`src/rtl/fetch_unit_if.sv`:
```
// Fetch unit bus: instruction-memory handshake, redirect inputs and decode-side outputs.
// The master modport is the fetch unit side; the slave modport is the memory/control side.
interface fetch_unit_if;
    logic [31:0] fetch_unit_mem_addr_out;
    logic        fetch_unit_mem_req_out;
    logic [31:0] fetch_unit_mem_data_in;
    logic        fetch_unit_mem_ack_in;
    logic        fetch_unit_redirect_in;
    logic [1:0]  fetch_unit_pc_src_in;
    logic [31:0] fetch_unit_target_in;
    logic        fetch_unit_ready_in;
    logic [31:0] fetch_unit_ir_out;
    logic [31:0] fetch_unit_pc_out;
    logic        fetch_unit_valid_out;
    logic        fetch_unit_misaligned_out;

    modport master (
        output fetch_unit_mem_addr_out, fetch_unit_mem_req_out,
               fetch_unit_ir_out, fetch_unit_pc_out,
               fetch_unit_valid_out, fetch_unit_misaligned_out,
        input  fetch_unit_mem_data_in, fetch_unit_mem_ack_in,
               fetch_unit_redirect_in, fetch_unit_pc_src_in,
               fetch_unit_target_in, fetch_unit_ready_in
    );

    modport slave (
        input  fetch_unit_mem_addr_out, fetch_unit_mem_req_out,
               fetch_unit_ir_out, fetch_unit_pc_out,
               fetch_unit_valid_out, fetch_unit_misaligned_out,
        output fetch_unit_mem_data_in, fetch_unit_mem_ack_in,
               fetch_unit_redirect_in, fetch_unit_pc_src_in,
               fetch_unit_target_in, fetch_unit_ready_in
    );
endinterface

```
`src/rtl/fetch_unit.sv`:
```
// Single-outstanding instruction fetch unit with redirect handling.
// Holds one fetched instruction for decode; in-flight words are drained, never re-addressed.
module fetch_unit #(
    parameter logic [31:0] RESET_VECTOR = 32'h0000_0000,
    parameter logic [31:0] TRAP_VECTOR  = 32'h0000_0100,
    parameter logic [31:0] NOP_INSN     = 32'h0000_0013
) (
    input  logic          fetch_unit_clock_in,
    input  logic          fetch_unit_reset_in,
    fetch_unit_if.master  bus
);

    typedef enum logic [1:0] {
        IDLE  = 2'd0,
        FETCH = 2'd1,
        HOLD  = 2'd2,
        DRAIN = 2'd3
    } state_t;

    state_t      state_q, state_d;
    logic [31:0] pc_q, pc_d;
    logic [31:0] addr_q, addr_d;
    logic        req_q, req_d;
    logic [31:0] ir_q, ir_d;
    logic [31:0] pc_out_q, pc_out_d;
    logic        valid_q, valid_d;
    logic        mis_q, mis_d;

    logic        take_redirect;
    logic [31:0] raw_target;
    logic        target_misaligned;
    logic [31:0] new_target;

    always_comb begin
        take_redirect = bus.fetch_unit_redirect_in && (bus.fetch_unit_pc_src_in != 2'b00);
        raw_target    = TRAP_VECTOR;
        case (bus.fetch_unit_pc_src_in)
            2'b01:   raw_target = bus.fetch_unit_target_in;
            2'b10:   raw_target = {bus.fetch_unit_target_in[31:1], 1'b0};
            default: raw_target = TRAP_VECTOR;
        endcase
        target_misaligned = (raw_target[1:0] != 2'b00);
        new_target        = target_misaligned ? TRAP_VECTOR : raw_target;
    end

    always_comb begin
        state_d  = state_q;
        pc_d     = pc_q;
        addr_d   = addr_q;
        req_d    = req_q;
        ir_d     = ir_q;
        pc_out_d = pc_out_q;
        valid_d  = valid_q;
        mis_d    = 1'b0;

        case (state_q)
            IDLE: begin
                addr_d  = pc_q;
                req_d   = 1'b1;
                state_d = FETCH;
            end
            FETCH: begin
                if (take_redirect) begin
                    pc_d  = new_target;
                    mis_d = target_misaligned;
                    // With ack the bus is free, so re-address now; otherwise the
                    // outstanding request must complete untouched in DRAIN.
                    if (bus.fetch_unit_mem_ack_in) begin
                        addr_d  = new_target;
                        req_d   = 1'b1;
                        state_d = FETCH;
                    end else begin
                        state_d = DRAIN;
                    end
                end else if (bus.fetch_unit_mem_ack_in) begin
                    ir_d     = bus.fetch_unit_mem_data_in;
                    pc_out_d = addr_q;
                    valid_d  = 1'b1;
                    pc_d     = pc_q + 32'd4;
                    req_d    = 1'b0;
                    state_d  = HOLD;
                end
            end
            HOLD: begin
                if (take_redirect) begin
                    valid_d = 1'b0;
                    ir_d    = NOP_INSN;
                    pc_d    = new_target;
                    addr_d  = new_target;
                    mis_d   = target_misaligned;
                    req_d   = 1'b1;
                    state_d = FETCH;
                end else if (bus.fetch_unit_ready_in) begin
                    valid_d = 1'b0;
                    ir_d    = NOP_INSN;
                    addr_d  = pc_q;
                    req_d   = 1'b1;
                    state_d = FETCH;
                end
            end
            DRAIN: begin
                if (take_redirect) begin
                    pc_d  = new_target;
                    mis_d = target_misaligned;
                end
                if (bus.fetch_unit_mem_ack_in) begin
                    addr_d  = take_redirect ? new_target : pc_q;
                    req_d   = 1'b1;
                    state_d = FETCH;
                end
            end
            default: state_d = IDLE;
        endcase
    end

    always_ff @(posedge fetch_unit_clock_in or posedge fetch_unit_reset_in) begin
        if (fetch_unit_reset_in) begin
            state_q  <= IDLE;
            pc_q     <= RESET_VECTOR;
            addr_q   <= RESET_VECTOR;
            req_q    <= 1'b0;
            ir_q     <= NOP_INSN;
            pc_out_q <= '0;
            valid_q  <= 1'b0;
            mis_q    <= 1'b0;
        end else begin
            state_q  <= state_d;
            pc_q     <= pc_d;
            addr_q   <= addr_d;
            req_q    <= req_d;
            ir_q     <= ir_d;
            pc_out_q <= pc_out_d;
            valid_q  <= valid_d;
            mis_q    <= mis_d;
        end
    end

    assign bus.fetch_unit_mem_addr_out   = addr_q;
    assign bus.fetch_unit_mem_req_out    = req_q;
    assign bus.fetch_unit_ir_out         = ir_q;
    assign bus.fetch_unit_pc_out         = pc_out_q;
    assign bus.fetch_unit_valid_out      = valid_q;
    assign bus.fetch_unit_misaligned_out = mis_q;

endmodule

```
`src/flat_wrapper.sv`:
```
// flat-port wrapper written by rule: the top's interface ports become plain ports
module fetch_unit_flat 
#(
    parameter logic [31:0] RESET_VECTOR = 32'h0000_0000,
    parameter logic [31:0] TRAP_VECTOR  = 32'h0000_0100,
    parameter logic [31:0] NOP_INSN     = 32'h0000_0013
)
  (fetch_unit_clock_in, fetch_unit_reset_in, bus_fetch_unit_mem_addr_out, bus_fetch_unit_mem_req_out, bus_fetch_unit_ir_out, bus_fetch_unit_pc_out, bus_fetch_unit_valid_out, bus_fetch_unit_misaligned_out, bus_fetch_unit_mem_data_in, bus_fetch_unit_mem_ack_in, bus_fetch_unit_redirect_in, bus_fetch_unit_pc_src_in, bus_fetch_unit_target_in, bus_fetch_unit_ready_in);
  fetch_unit_if bus_i ();
  input  logic fetch_unit_clock_in;
  input  logic fetch_unit_reset_in;
  output wire logic [$bits(bus_i.fetch_unit_mem_addr_out)-1:0] bus_fetch_unit_mem_addr_out;
  output wire logic [$bits(bus_i.fetch_unit_mem_req_out)-1:0] bus_fetch_unit_mem_req_out;
  output wire logic [$bits(bus_i.fetch_unit_ir_out)-1:0] bus_fetch_unit_ir_out;
  output wire logic [$bits(bus_i.fetch_unit_pc_out)-1:0] bus_fetch_unit_pc_out;
  output wire logic [$bits(bus_i.fetch_unit_valid_out)-1:0] bus_fetch_unit_valid_out;
  output wire logic [$bits(bus_i.fetch_unit_misaligned_out)-1:0] bus_fetch_unit_misaligned_out;
  input wire logic [$bits(bus_i.fetch_unit_mem_data_in)-1:0] bus_fetch_unit_mem_data_in;
  input wire logic [$bits(bus_i.fetch_unit_mem_ack_in)-1:0] bus_fetch_unit_mem_ack_in;
  input wire logic [$bits(bus_i.fetch_unit_redirect_in)-1:0] bus_fetch_unit_redirect_in;
  input wire logic [$bits(bus_i.fetch_unit_pc_src_in)-1:0] bus_fetch_unit_pc_src_in;
  input wire logic [$bits(bus_i.fetch_unit_target_in)-1:0] bus_fetch_unit_target_in;
  input wire logic [$bits(bus_i.fetch_unit_ready_in)-1:0] bus_fetch_unit_ready_in;
  assign bus_fetch_unit_mem_addr_out = bus_i.fetch_unit_mem_addr_out;
  assign bus_fetch_unit_mem_req_out = bus_i.fetch_unit_mem_req_out;
  assign bus_fetch_unit_ir_out = bus_i.fetch_unit_ir_out;
  assign bus_fetch_unit_pc_out = bus_i.fetch_unit_pc_out;
  assign bus_fetch_unit_valid_out = bus_i.fetch_unit_valid_out;
  assign bus_fetch_unit_misaligned_out = bus_i.fetch_unit_misaligned_out;
  assign bus_i.fetch_unit_mem_data_in = bus_fetch_unit_mem_data_in;
  assign bus_i.fetch_unit_mem_ack_in = bus_fetch_unit_mem_ack_in;
  assign bus_i.fetch_unit_redirect_in = bus_fetch_unit_redirect_in;
  assign bus_i.fetch_unit_pc_src_in = bus_fetch_unit_pc_src_in;
  assign bus_i.fetch_unit_target_in = bus_fetch_unit_target_in;
  assign bus_i.fetch_unit_ready_in = bus_fetch_unit_ready_in;
  fetch_unit #(.RESET_VECTOR(RESET_VECTOR), .TRAP_VECTOR(TRAP_VECTOR), .NOP_INSN(NOP_INSN)) u_core (.fetch_unit_clock_in(fetch_unit_clock_in), .fetch_unit_reset_in(fetch_unit_reset_in), .bus(bus_i));
endmodule
```
`config.mk`:
```
export PLATFORM = ihp-sg13g2
export DESIGN_NAME = fetch_unit_flat
export DESIGN_NICKNAME = d
export VERILOG_FILES = /design/src/rtl/fetch_unit_if.sv /design/src/rtl/fetch_unit.sv /design/src/flat_wrapper.sv
export SDC_FILE = /design/constraint.sdc
export NUM_CORES = 1
export LEC_CHECK = 0
export BUFFER_PORTS_ARGS = -buffer_cell sg13g2_buf_2
export CORE_MARGIN = 25
export CORE_UTILIZATION = 30
export CTS_CLUSTER_DIAMETER = 40
export DETAILED_ROUTE_END_ITERATION = 7
export PLACE_DENSITY = 0.59
export SLEW_MARGIN = 10
export SYNTH_ARGS = -nofsm -noshare
export SYNTH_HDL_FRONTEND = slang
export SYNTH_SLANG_ARGS = --single-unit
```
`constraint.sdc`:
```
create_clock -name fetch_unit_clock_in -period 3.8 [get_ports fetch_unit_clock_in]
set_input_delay 0.57 -clock fetch_unit_clock_in [delete_from_list [all_inputs] [get_ports fetch_unit_clock_in]]
set_output_delay 0.57 -clock fetch_unit_clock_in [all_outputs]
set_load 0.005 [all_outputs]
```
==> results_dict.tcl, run 1 <==
set metrics [dict create \
    antenna_found_initial 0 \
    cts_tree "built" \
    grt.total_usage_pct 6.33 \
    powerDensity_nw_per_um2 349 \
    die_y_um 251 \
    crit_top_cell "o21ai_1" \
    critPathKind "primary input to register" \
    relSlewSlack_pct 74.7 \
    num_io_pins 170 \
    drc 0 \
    clkLatencyLatePin_ns 0.37 \
    firstDrtPassIters 4 \
    layout.nets 1039 \
    yosys.area.top_type_share_pct 53.9 \
    dp_hpwl_mm 24.0 \
    drv_fanout 1 \
    rsz0062_at_grt "no" \
    grt_max_degree 17 \
    hold_viol_final 0 \
    layout_commonest_cell "buf_2" \
    arrival_ns 2.23 \
    synth_fp_nets 799 \
    die-width_um 251 \
    synth.yosys.seq_area_share_pct 53.9 \
    gp_congestion 0.567 \
    clk_pin_slew_ns 0.02 \
    grt_pass1_wl_mm 44.9 \
    port-buffer-count 169 \
    fmax_mhz 501 \
    critical_path_required_ns 4.03 \
    setup_tns_ns 0 \
    syn_to_final_growth_pct 25.7 \
    yosys.area.top_type "dfrbpq_1" \
    initial_utilization_pct 30.8 \
    cts.sinks 133 \
    total_power_mw 5.31 \
    h-tree-depth 5 \
    drt-total-wl_mm 30.1 \
    nWellTaps 0 \
    fp-row-count 52 \
    status "finished with violations" \
    synth_cell_type_count 30 \
    cap_violations 0 \
    drive_above_1_share_pct 23.1 \
    whs_ns 0.274 \
    p_leak_nw 1600 \
    max-vdd-ir-drop_uv 2690 \
    end_kind "register" \
    cts_buffers 49 \
    worst_slew_pin_slew_ns 0.635 \
    violations "max-fanout violations" \
    crit_family "compound AO/OA/AOI/OAI gates" \
    startpoint_type "primary input" \
    yosysWarnings 1 \
    vias 5956 \
    min_period_ns 2.00 \
    crit_path_max_incr_delay_ns 0.52 \
    drt.antenna.violating_nets 0 \
    avgSynthCellArea_um2 16.6 \
    hold_buffers 0 \
    overflow 0 \
    nFillCells 2502 \
    synth_area_um2 12100 \
    synth_seq_cells 133 \
    skew_ns 0.0105 \
    syn-instance-count 728 \
    slowest_stage "o21ai_1" \
    wire_per_inst_um 31.0 \
    core_um2 39300 \
    place_area_um2 13700 \
    n_antenna_cell 0 \
    cts_setup_buffers 0 \
    cts_buffer_depth 3 \
    ys_top_cells_by_area "dfrbpq_1, o21ai_1, mux2_1" \
    final_cell_mix "buf_2, dfrbpq_1, inv_1" \
    setup_viol 0 \
    fin_area_um2 15200 \
    crit_buf_inv 3 \
    finalCritPeriodShare_pct 52.5 \
    path_cells "buf_2 -> o21ai_1 -> a21oi_1 -> o21ai_1 -> buf_1 -> buf_1 -> nand2_1 -> o21ai_1" \
    cts-root-buf "buf_8" \
    final_util_pct 38.7 \
    grt_pass1_vias 6146 \
    cp_max_fo 8 \
    hold_class "register to register" \
    die_area_um2 62900 \
    ctsResizeCount 0 \
    slew_violations 0 \
    drtIter0Drc 237 \
    viasPerCell 6.13 \
]
## flip-flops by register name, indices dropped and copies added (netlist names)
name	count
u_core.bus.fetch_unit_ir_out	32
u_core.bus.fetch_unit_mem_addr_out	32
u_core.bus.fetch_unit_pc_out	32
u_core.pc_q	32
u_core.state_q	2
u_core.bus.fetch_unit_mem_req_out	1
u_core.bus.fetch_unit_misaligned_out	1
u_core.bus.fetch_unit_valid_out	1
## layout make-up
class / instances / area (µm²) / area share, %
Clock buffer: 49 / 1500 / 9.89
Multi-Input combinational cell: 457 / 4620 / 30.4
Clock inverter: 5 / 27.2 / 0.179
Inverter: 78 / 425 / 2.79
Timing Repair Buffer: 249 / 2120 / 13.9
Sequential cell: 133 / 6520 / 42.8
## logic make-up (layout without fill, tap and decap cells)
family	after synthesis	after routing	share of synthesized area [%]
muxes	34	34	5.10
and+or+nand+nor	233	233	17.3
AOI/OAI and AO/OA	190	190	15.7
DFF	133	133	53.9
buffers and inverters	138	381	7.98
## stage by stage
stage          setup WS, ns  std cells
2_1_floorplan         0.750        728
3_3_place_gp           1.52        917
3_5_place_dp           1.44        917
4_1_cts                1.82        971
5_1_grt                1.63        971
6_report               1.80        971
## layer usage
layer   vias up  wire, µm  GRT usage (%)
Metal1     3135         -              -
Metal3       67     13700           10.3
Metal5        -         0              0
Metal2     2754     16000           15.5
Metal4        0       428              0
## worst paths after layout
| path | slack [ns] | startpoint | endpoint | depth (start not counted) |
|---|---|---|---|---|
| setup / recovery | 1.80 | bus_fetch_unit_pc_src_in[0] | u_core.bus.fetch_unit_mem_addr_out[4] | 8 |
| min in group asynchronous | 0.49 | fetch_unit_reset_in | u_core.bus.fetch_unit_mem_addr_out[26] | 2 |
| max in group asynchronous | 2.33 | fetch_unit_reset_in | u_core.bus.fetch_unit_mem_req_out | 6 |
| hold reg to reg | 0.27 | u_core.pc_q[0] | u_core.pc_q[0] | 1 |
| hold / removal | 0.27 | u_core.pc_q[0] | u_core.pc_q[0] | 1 |
| setup reg to reg | 1.95 | u_core.state_q[1] | u_core.bus.fetch_unit_mem_addr_out[4] | 8 |
## synth_stat cells, drive strengths merged
| cell | count |
|---|---|
| nor2 | 33 |
| nand4 | 13 |
| nand3b | 4 |
| nor4 | 11 |
| and3 | 3 |
| or4 | 2 |
| o21ai | 70 |
| or3 | 4 |
| nor2b | 6 |
| a21o | 6 |
| a21oi | 57 |
| nand3 | 28 |
| a221oi | 14 |
| and2 | 11 |
| mux2 | 34 |
| nand2b | 9 |
| buf | 60 |
| or2 | 3 |
| and4 | 6 |
| nor3 | 40 |
| nand2 | 60 |
| inv | 78 |
| dfrbpq | 133 |
| a22oi | 43 |
## power breakdown
group,total (mW),switching [mW],internal (mW)
Clock,1.77,0.521,1.25
Combinational,0.863,0.449,0.414
Sequential,2.68,0.199,2.48
(Power assumes the default switching activity.)
==> run 2: changes to the inputs <==
--- a/config.mk
+++ b/config.mk
@@ -10,7 +10,7 @@
 export CORE_UTILIZATION = 30
 export CTS_CLUSTER_DIAMETER = 40
 export DETAILED_ROUTE_END_ITERATION = 7
-export PLACE_DENSITY = 0.59
+export PLACE_DENSITY = 0.6
 export SLEW_MARGIN = 10
 export SYNTH_ARGS = -nofsm -noshare
 export SYNTH_HDL_FRONTEND = slang
==> constraint.sdc (replaced) <==
create_clock -name fetch_unit_clock_in -period 1.7 [get_ports fetch_unit_clock_in]
set_input_delay 0.255 -clock fetch_unit_clock_in [delete_from_list [all_inputs] [get_ports fetch_unit_clock_in]]
set_output_delay 0.255 -clock fetch_unit_clock_in [all_outputs]
set_load 0.005 [all_outputs]
==> run 2 against run 1 <==
Compared with the run above:
- the run still ends with max-fanout violations unresolved
- highest routed layer is now Metal5
- largest cell class unchanged
- critical path type is now register to register
- first-iteration DRC count grew 60%
- sequential power increased by 120%
- non-clock buffer count grew 36
==> results_dict.tcl, run 2 (synthesis gave the netlist of run 1 again) <==
set metrics [dict create \
    status "finished with violations" \
    violations "max-fanout violations" \
    r2r_start "u_core.pc_q[10]" \
    critical_path_required_ns 1.94 \
    grt.total_usage_pct 6.53 \
    max-vdd-ir-drop_uv 10700 \
    num_io_pins 170 \
    layout_commonest_cell "buf_2" \
    min_period_ns 1.53 \
    slew_violations 0 \
    clkLatencyLatePin_ns 0.37 \
    grt_pass1_wl_mm 46.2 \
    r2r_slack_ns 0.17 \
    cp_max_fo 8 \
    drtIter0Drc 379 \
    startpoint_type "register" \
    wire_per_inst_um 31.2 \
    clk_pin_slew_ns 0.03 \
    grt_max_degree 17 \
    firstDrtPassIters 4 \
    hold_viol_final 0 \
    place_area_um2 14100 \
    reg2reg_depth 5 \
    register_area_um2 6520 \
    syn_to_final_growth_pct 29.1 \
    core_um2 39300 \
    gp_congestion 0.563 \
    skew_ns 0.0110 \
    setup_tns_ns 0 \
    n_antenna_cell 0 \
    worst_slew_pin_slew_ns 0.402 \
    dp_hpwl_mm 24.9 \
    rsz0062_at_grt "no" \
    antenna_found_initial 0 \
    cts_setup_buffers 0 \
    cts-root-buf "buf_8" \
    grt_pass1_vias 6351 \
    viasPerCell 6.13 \
    critPathKind "register to register" \
    cts_tree "built" \
    drc 0 \
    nWellTaps 0 \
    p_leak_nw 1570 \
    nFillCells 2500 \
    hold_start "bus_fetch_unit_mem_data_in[1]" \
    final_util_pct 39.7 \
    die-width_um 251 \
    cts_buffer_depth 3 \
    overflow 0 \
    drv_fanout 1 \
    port-buffer-count 169 \
    fin_area_um2 15600 \
    fmax_mhz 654 \
    cts_buffers 49 \
    drt-total-wl_mm 31.5 \
    ctsResizeCount 0 \
    end_kind "register" \
    hold_class "primary input to register" \
    cap_violations 0 \
    powerDensity_nw_per_um2 769 \
    hold_depth 2 \
    die_y_um 251 \
    relSlewSlack_pct 84.0 \
    setup_viol 0 \
    h-tree-depth 5 \
    multi_input_area_um2 4620 \
    cts.sinks 133 \
    initial_utilization_pct 30.8 \
    drive_above_1_share_pct 24.5 \
    arrival_ns 1.77 \
    vias 6171 \
    fp-row-count 52 \
    final_cell_mix "buf_2, dfrbpq_1, buf_1" \
    finalCritPeriodShare_pct 90.0 \
    drt.antenna.violating_nets 0 \
    rr_endpoint "u_core.pc_q[30]" \
    hold-path-endpoint "u_core.bus.fetch_unit_ir_out[1]" \
    layout.nets 1075 \
    die_area_um2 62900 \
]
## run 2: worst max-delay path by stage
stage                                      from  depth (start not counted)                         endpoint  slack, ns
finish                          u_core.pc_q[10]                          5                  u_core.pc_q[30]       0.17
global route                    u_core.pc_q[10]                          5                  u_core.pc_q[30]       0.03
CTS                              u_core.pc_q[3]                          7                  u_core.pc_q[23]       0.22
detailed placement  bus_fetch_unit_pc_src_in[0]                          9                   u_core.pc_q[8]       0.17
global placement    bus_fetch_unit_pc_src_in[0]                          9                   u_core.pc_q[8]       0.22
floorplan                   fetch_unit_reset_in                          1  u_core.bus.fetch_unit_ir_out[0]       0.07
## run 2: layout make-up
cell class                 instances  share of cell area [%]
clock buffer                      49                    9.63
clock inverter                     5                   0.174
multi-input combinational        457                    29.6
sequential                       133                    41.7
inverter                          78                    2.73
timing repair buffer             285                    16.2
## run 2: worst max-delay path, cell delays in order (launching register included)
cell and delay, ns:
dfrbpq_1 0.26, nand3_1 0.30, nor3_1 0.34, nand3_1 0.21
nor4_1 0.20, o21ai_1 0.08
## run 2: layer usage
metal	routed length, µm	up-vias	part of all wire, %	GRT usage (%)
Metal3	14700	126	47	10.9
Metal1	-	3213	-	-
Metal2	15900	2828	51	15.7
Metal5	72	-	0.23	0
Metal4	793	4	2.5	0.0416
## run 2: metrics by stage
stage	power, mW	worst slack [ns]	hold WS (ns)	cells
6_report	12.0	0.170	0.0532	1007
5_1_grt	12.6	0.0342	0.0240	1007
4_1_cts	12.1	0.221	0.00693	1006
3_5_place_dp	8.13	0.168	0.270	952
3_3_place_gp	8.09	0.219	0.264	952
2_1_floorplan	6.93	0.0747	0.255	728
## run 2: repair_timing
action,in CTS,in global routing
hold endpoints to repair,0,1
endpoints found under the setup margin,0,0
hold buffers,0,1
## run 2: power breakdown
group	switching (mW)	total (mW)	internal, mW
clock	1.17	3.96	2.79
sequential	0.439	5.98	5.54
combinational	1.06	2.07	1.01
total	2.67	12.0	9.35
==> run 3: changes to the inputs <==
--- a/config.mk
+++ b/config.mk
@@ -7,10 +7,10 @@
 export LEC_CHECK = 0
 export BUFFER_PORTS_ARGS = -buffer_cell sg13g2_buf_2
 export CORE_MARGIN = 25
-export CORE_UTILIZATION = 30
+export CORE_UTILIZATION = 43
 export CTS_CLUSTER_DIAMETER = 40
 export DETAILED_ROUTE_END_ITERATION = 7
-export PLACE_DENSITY = 0.6
+export PLACE_DENSITY = 0.78
 export SLEW_MARGIN = 10
 export SYNTH_ARGS = -nofsm -noshare
 export SYNTH_HDL_FRONTEND = slang
==> run 3 against run 2 <==
Compared with the run above:
- the run still ends with max-fanout violations unresolved
- clock power about the same
- sequential share of layout area is 0.25 points higher
- non-clock buffer count decreased by 3
- critical endpoint is now u_core.pc_q[24]
- highest routed layer unchanged
==> results_dict.tcl, run 3 (synthesis gave the netlist of run 1 again) <==
set metrics [dict create \
    hold_viol_final 0 \
    h-tree-depth 5 \
    grt_pass1_wl_mm 45.1 \
    grt_max_degree 17 \
    fp-row-count 43 \
    p_leak_nw 836 \
    placed_cells 950 \
    hold_depth 2 \
    slew_violations 0 \
    die-width_um 218 \
    syn_to_final_growth_pct 28.3 \
    gp_congestion 0.544 \
    relSlewSlack_pct 82.5 \
    fin_area_um2 15500 \
    multi_input_area_um2 4620 \
    cts.sinks 133 \
    reg2reg_depth 5 \
    cts_setup_buffers 0 \
    instances_no_fill 1004 \
    cts_buffer_depth 3 \
    min_period_ns 1.55 \
    arrival_ns 1.77 \
    num_io_pins 170 \
    drive_above_1_share_pct 24.1 \
    grt.total_usage_pct 8.25 \
    powerDensity_nw_per_um2 769 \
    status "finished with violations" \
    rr_endpoint "u_core.pc_q[24]" \
    drt-total-wl_mm 29.7 \
    rsz0062_at_grt "no" \
    end_kind "register" \
    clk_pin_slew_ns 0.03 \
    nWellTaps 0 \
    wire_per_inst_um 29.5 \
    r2r_slack_ns 0.15 \
    drt.antenna.violating_nets 0 \
    cp_max_fo 6 \
    r2r_start "u_core.pc_q[7]" \
    max-vdd-ir-drop_uv 7900 \
    n_antenna_cell 0 \
    setup_tns_ns 0 \
    vias 6306 \
    clkLatencyLatePin_ns 0.37 \
    critical_path_required_ns 1.92 \
    startpoint_type "register" \
    dp_hpwl_mm 23.2 \
    initial_utilization_pct 44.6 \
    critPathKind "register to register" \
    die_y_um 218 \
    nFillCells 1453 \
    layout.nets 1072 \
    violations "max-fanout violations" \
    layout_commonest_cell "buf_2" \
    port-buffer-count 169 \
    hold_start "bus_fetch_unit_mem_data_in[1]" \
    ctsResizeCount 0 \
    antenna_found_initial 0 \
    place_area_um2 14000 \
    drc 0 \
    setup_viol 0 \
    drtIter0Drc 412 \
    drv_fanout 1 \
    hold_class "primary input to register" \
    cap_violations 0 \
    firstDrtPassIters 5 \
    overflow 0 \
    viasPerCell 6.28 \
    grt_pass1_vias 6310 \
    hold-path-endpoint "u_core.bus.fetch_unit_ir_out[1]" \
    hold_buffers 0 \
    core_um2 27200 \
    register_area_um2 6520 \
    worst_slew_pin_slew_ns 0.439 \
    cts_buffers 49 \
    cts-root-buf "buf_8" \
    die_area_um2 47400 \
    fmax_mhz 646 \
    cts_tree "built" \
    final_cell_mix "buf_2, dfrbpq_1, buf_1" \
    skew_ns 0.00570 \
    finalCritPeriodShare_pct 91.0 \
]
## run 3: cell types whose count changed in the layout (fill, tap and decap cells not counted)
cell,change
buf_1,+3
buf_8,-3
buf_4,-2
dlygate4sd3_1,-1
## run 3: area by class of cell
cell class	instances	area share, %
sequential	133	42.0
multi-input combinational	457	29.7
timing repair buffer	282	15.7
clock buffer	49	9.69
inverter	78	2.75
clock inverter	5	0.175
## run 3: worst max-delay path by stage
| stage | from | cells after the start | slack, ns | endpoint |
|---|---|---|---|---|
| 2_1_floorplan | fetch_unit_reset_in | 1 | 0.07 | u_core.bus.fetch_unit_ir_out[0] |
| 3_3_place_gp | bus_fetch_unit_redirect_in | 7 | 0.16 | u_core.bus.fetch_unit_pc_out[11] |
| 3_5_place_dp | bus_fetch_unit_pc_src_in[0] | 10 | 0.12 | u_core.bus.fetch_unit_mem_addr_out[9] |
| 4_1_cts | u_core.pc_q[7] | 5 | 0.20 | u_core.pc_q[11] |
| 5_1_grt | u_core.pc_q[7] | 5 | 0.08 | u_core.pc_q[24] |
| 6_report | u_core.pc_q[7] | 5 | 0.15 | u_core.pc_q[24] |
## run 3: worst max-delay path, stage by stage, from the launching register on
cell	delay, ns
dfrbpq_1	0.23
nand4_1	0.32
nor3_1	0.32
and4_1	0.27
a221oi_1	0.13
nor4_1	0.12
## run 3: power breakdown
part / switching [mW] / internal (mW) / total, mW
clock: 1.13 / 2.79 / 3.93
combinational: 1.05 / 0.986 / 2.04
sequential: 0.438 / 5.54 / 5.98
total: 2.62 / 9.32 / 11.9
## run 3: layer usage
metal	routed length (µm)	share of wire, %	global-route usage [%]
Metal2	15300	52	20.7
Metal3	13000	44	13.0
Metal4	1320	4.5	0.184
Metal5	29	0.098	0
## run 3: stage by stage
step	hold slack [ns]	worst slack, ns	power (mW)	util (%)
CTS	0.00356	0.197	12.0	57.2
detailed placement	0.268	0.125	8.06	51.6
global placement	0.265	0.158	8.00	51.6
finish	0.0269	0.153	11.9	57.2
floorplan	0.255	0.0747	6.93	-
global route	0.000710	0.0783	12.4	57.2
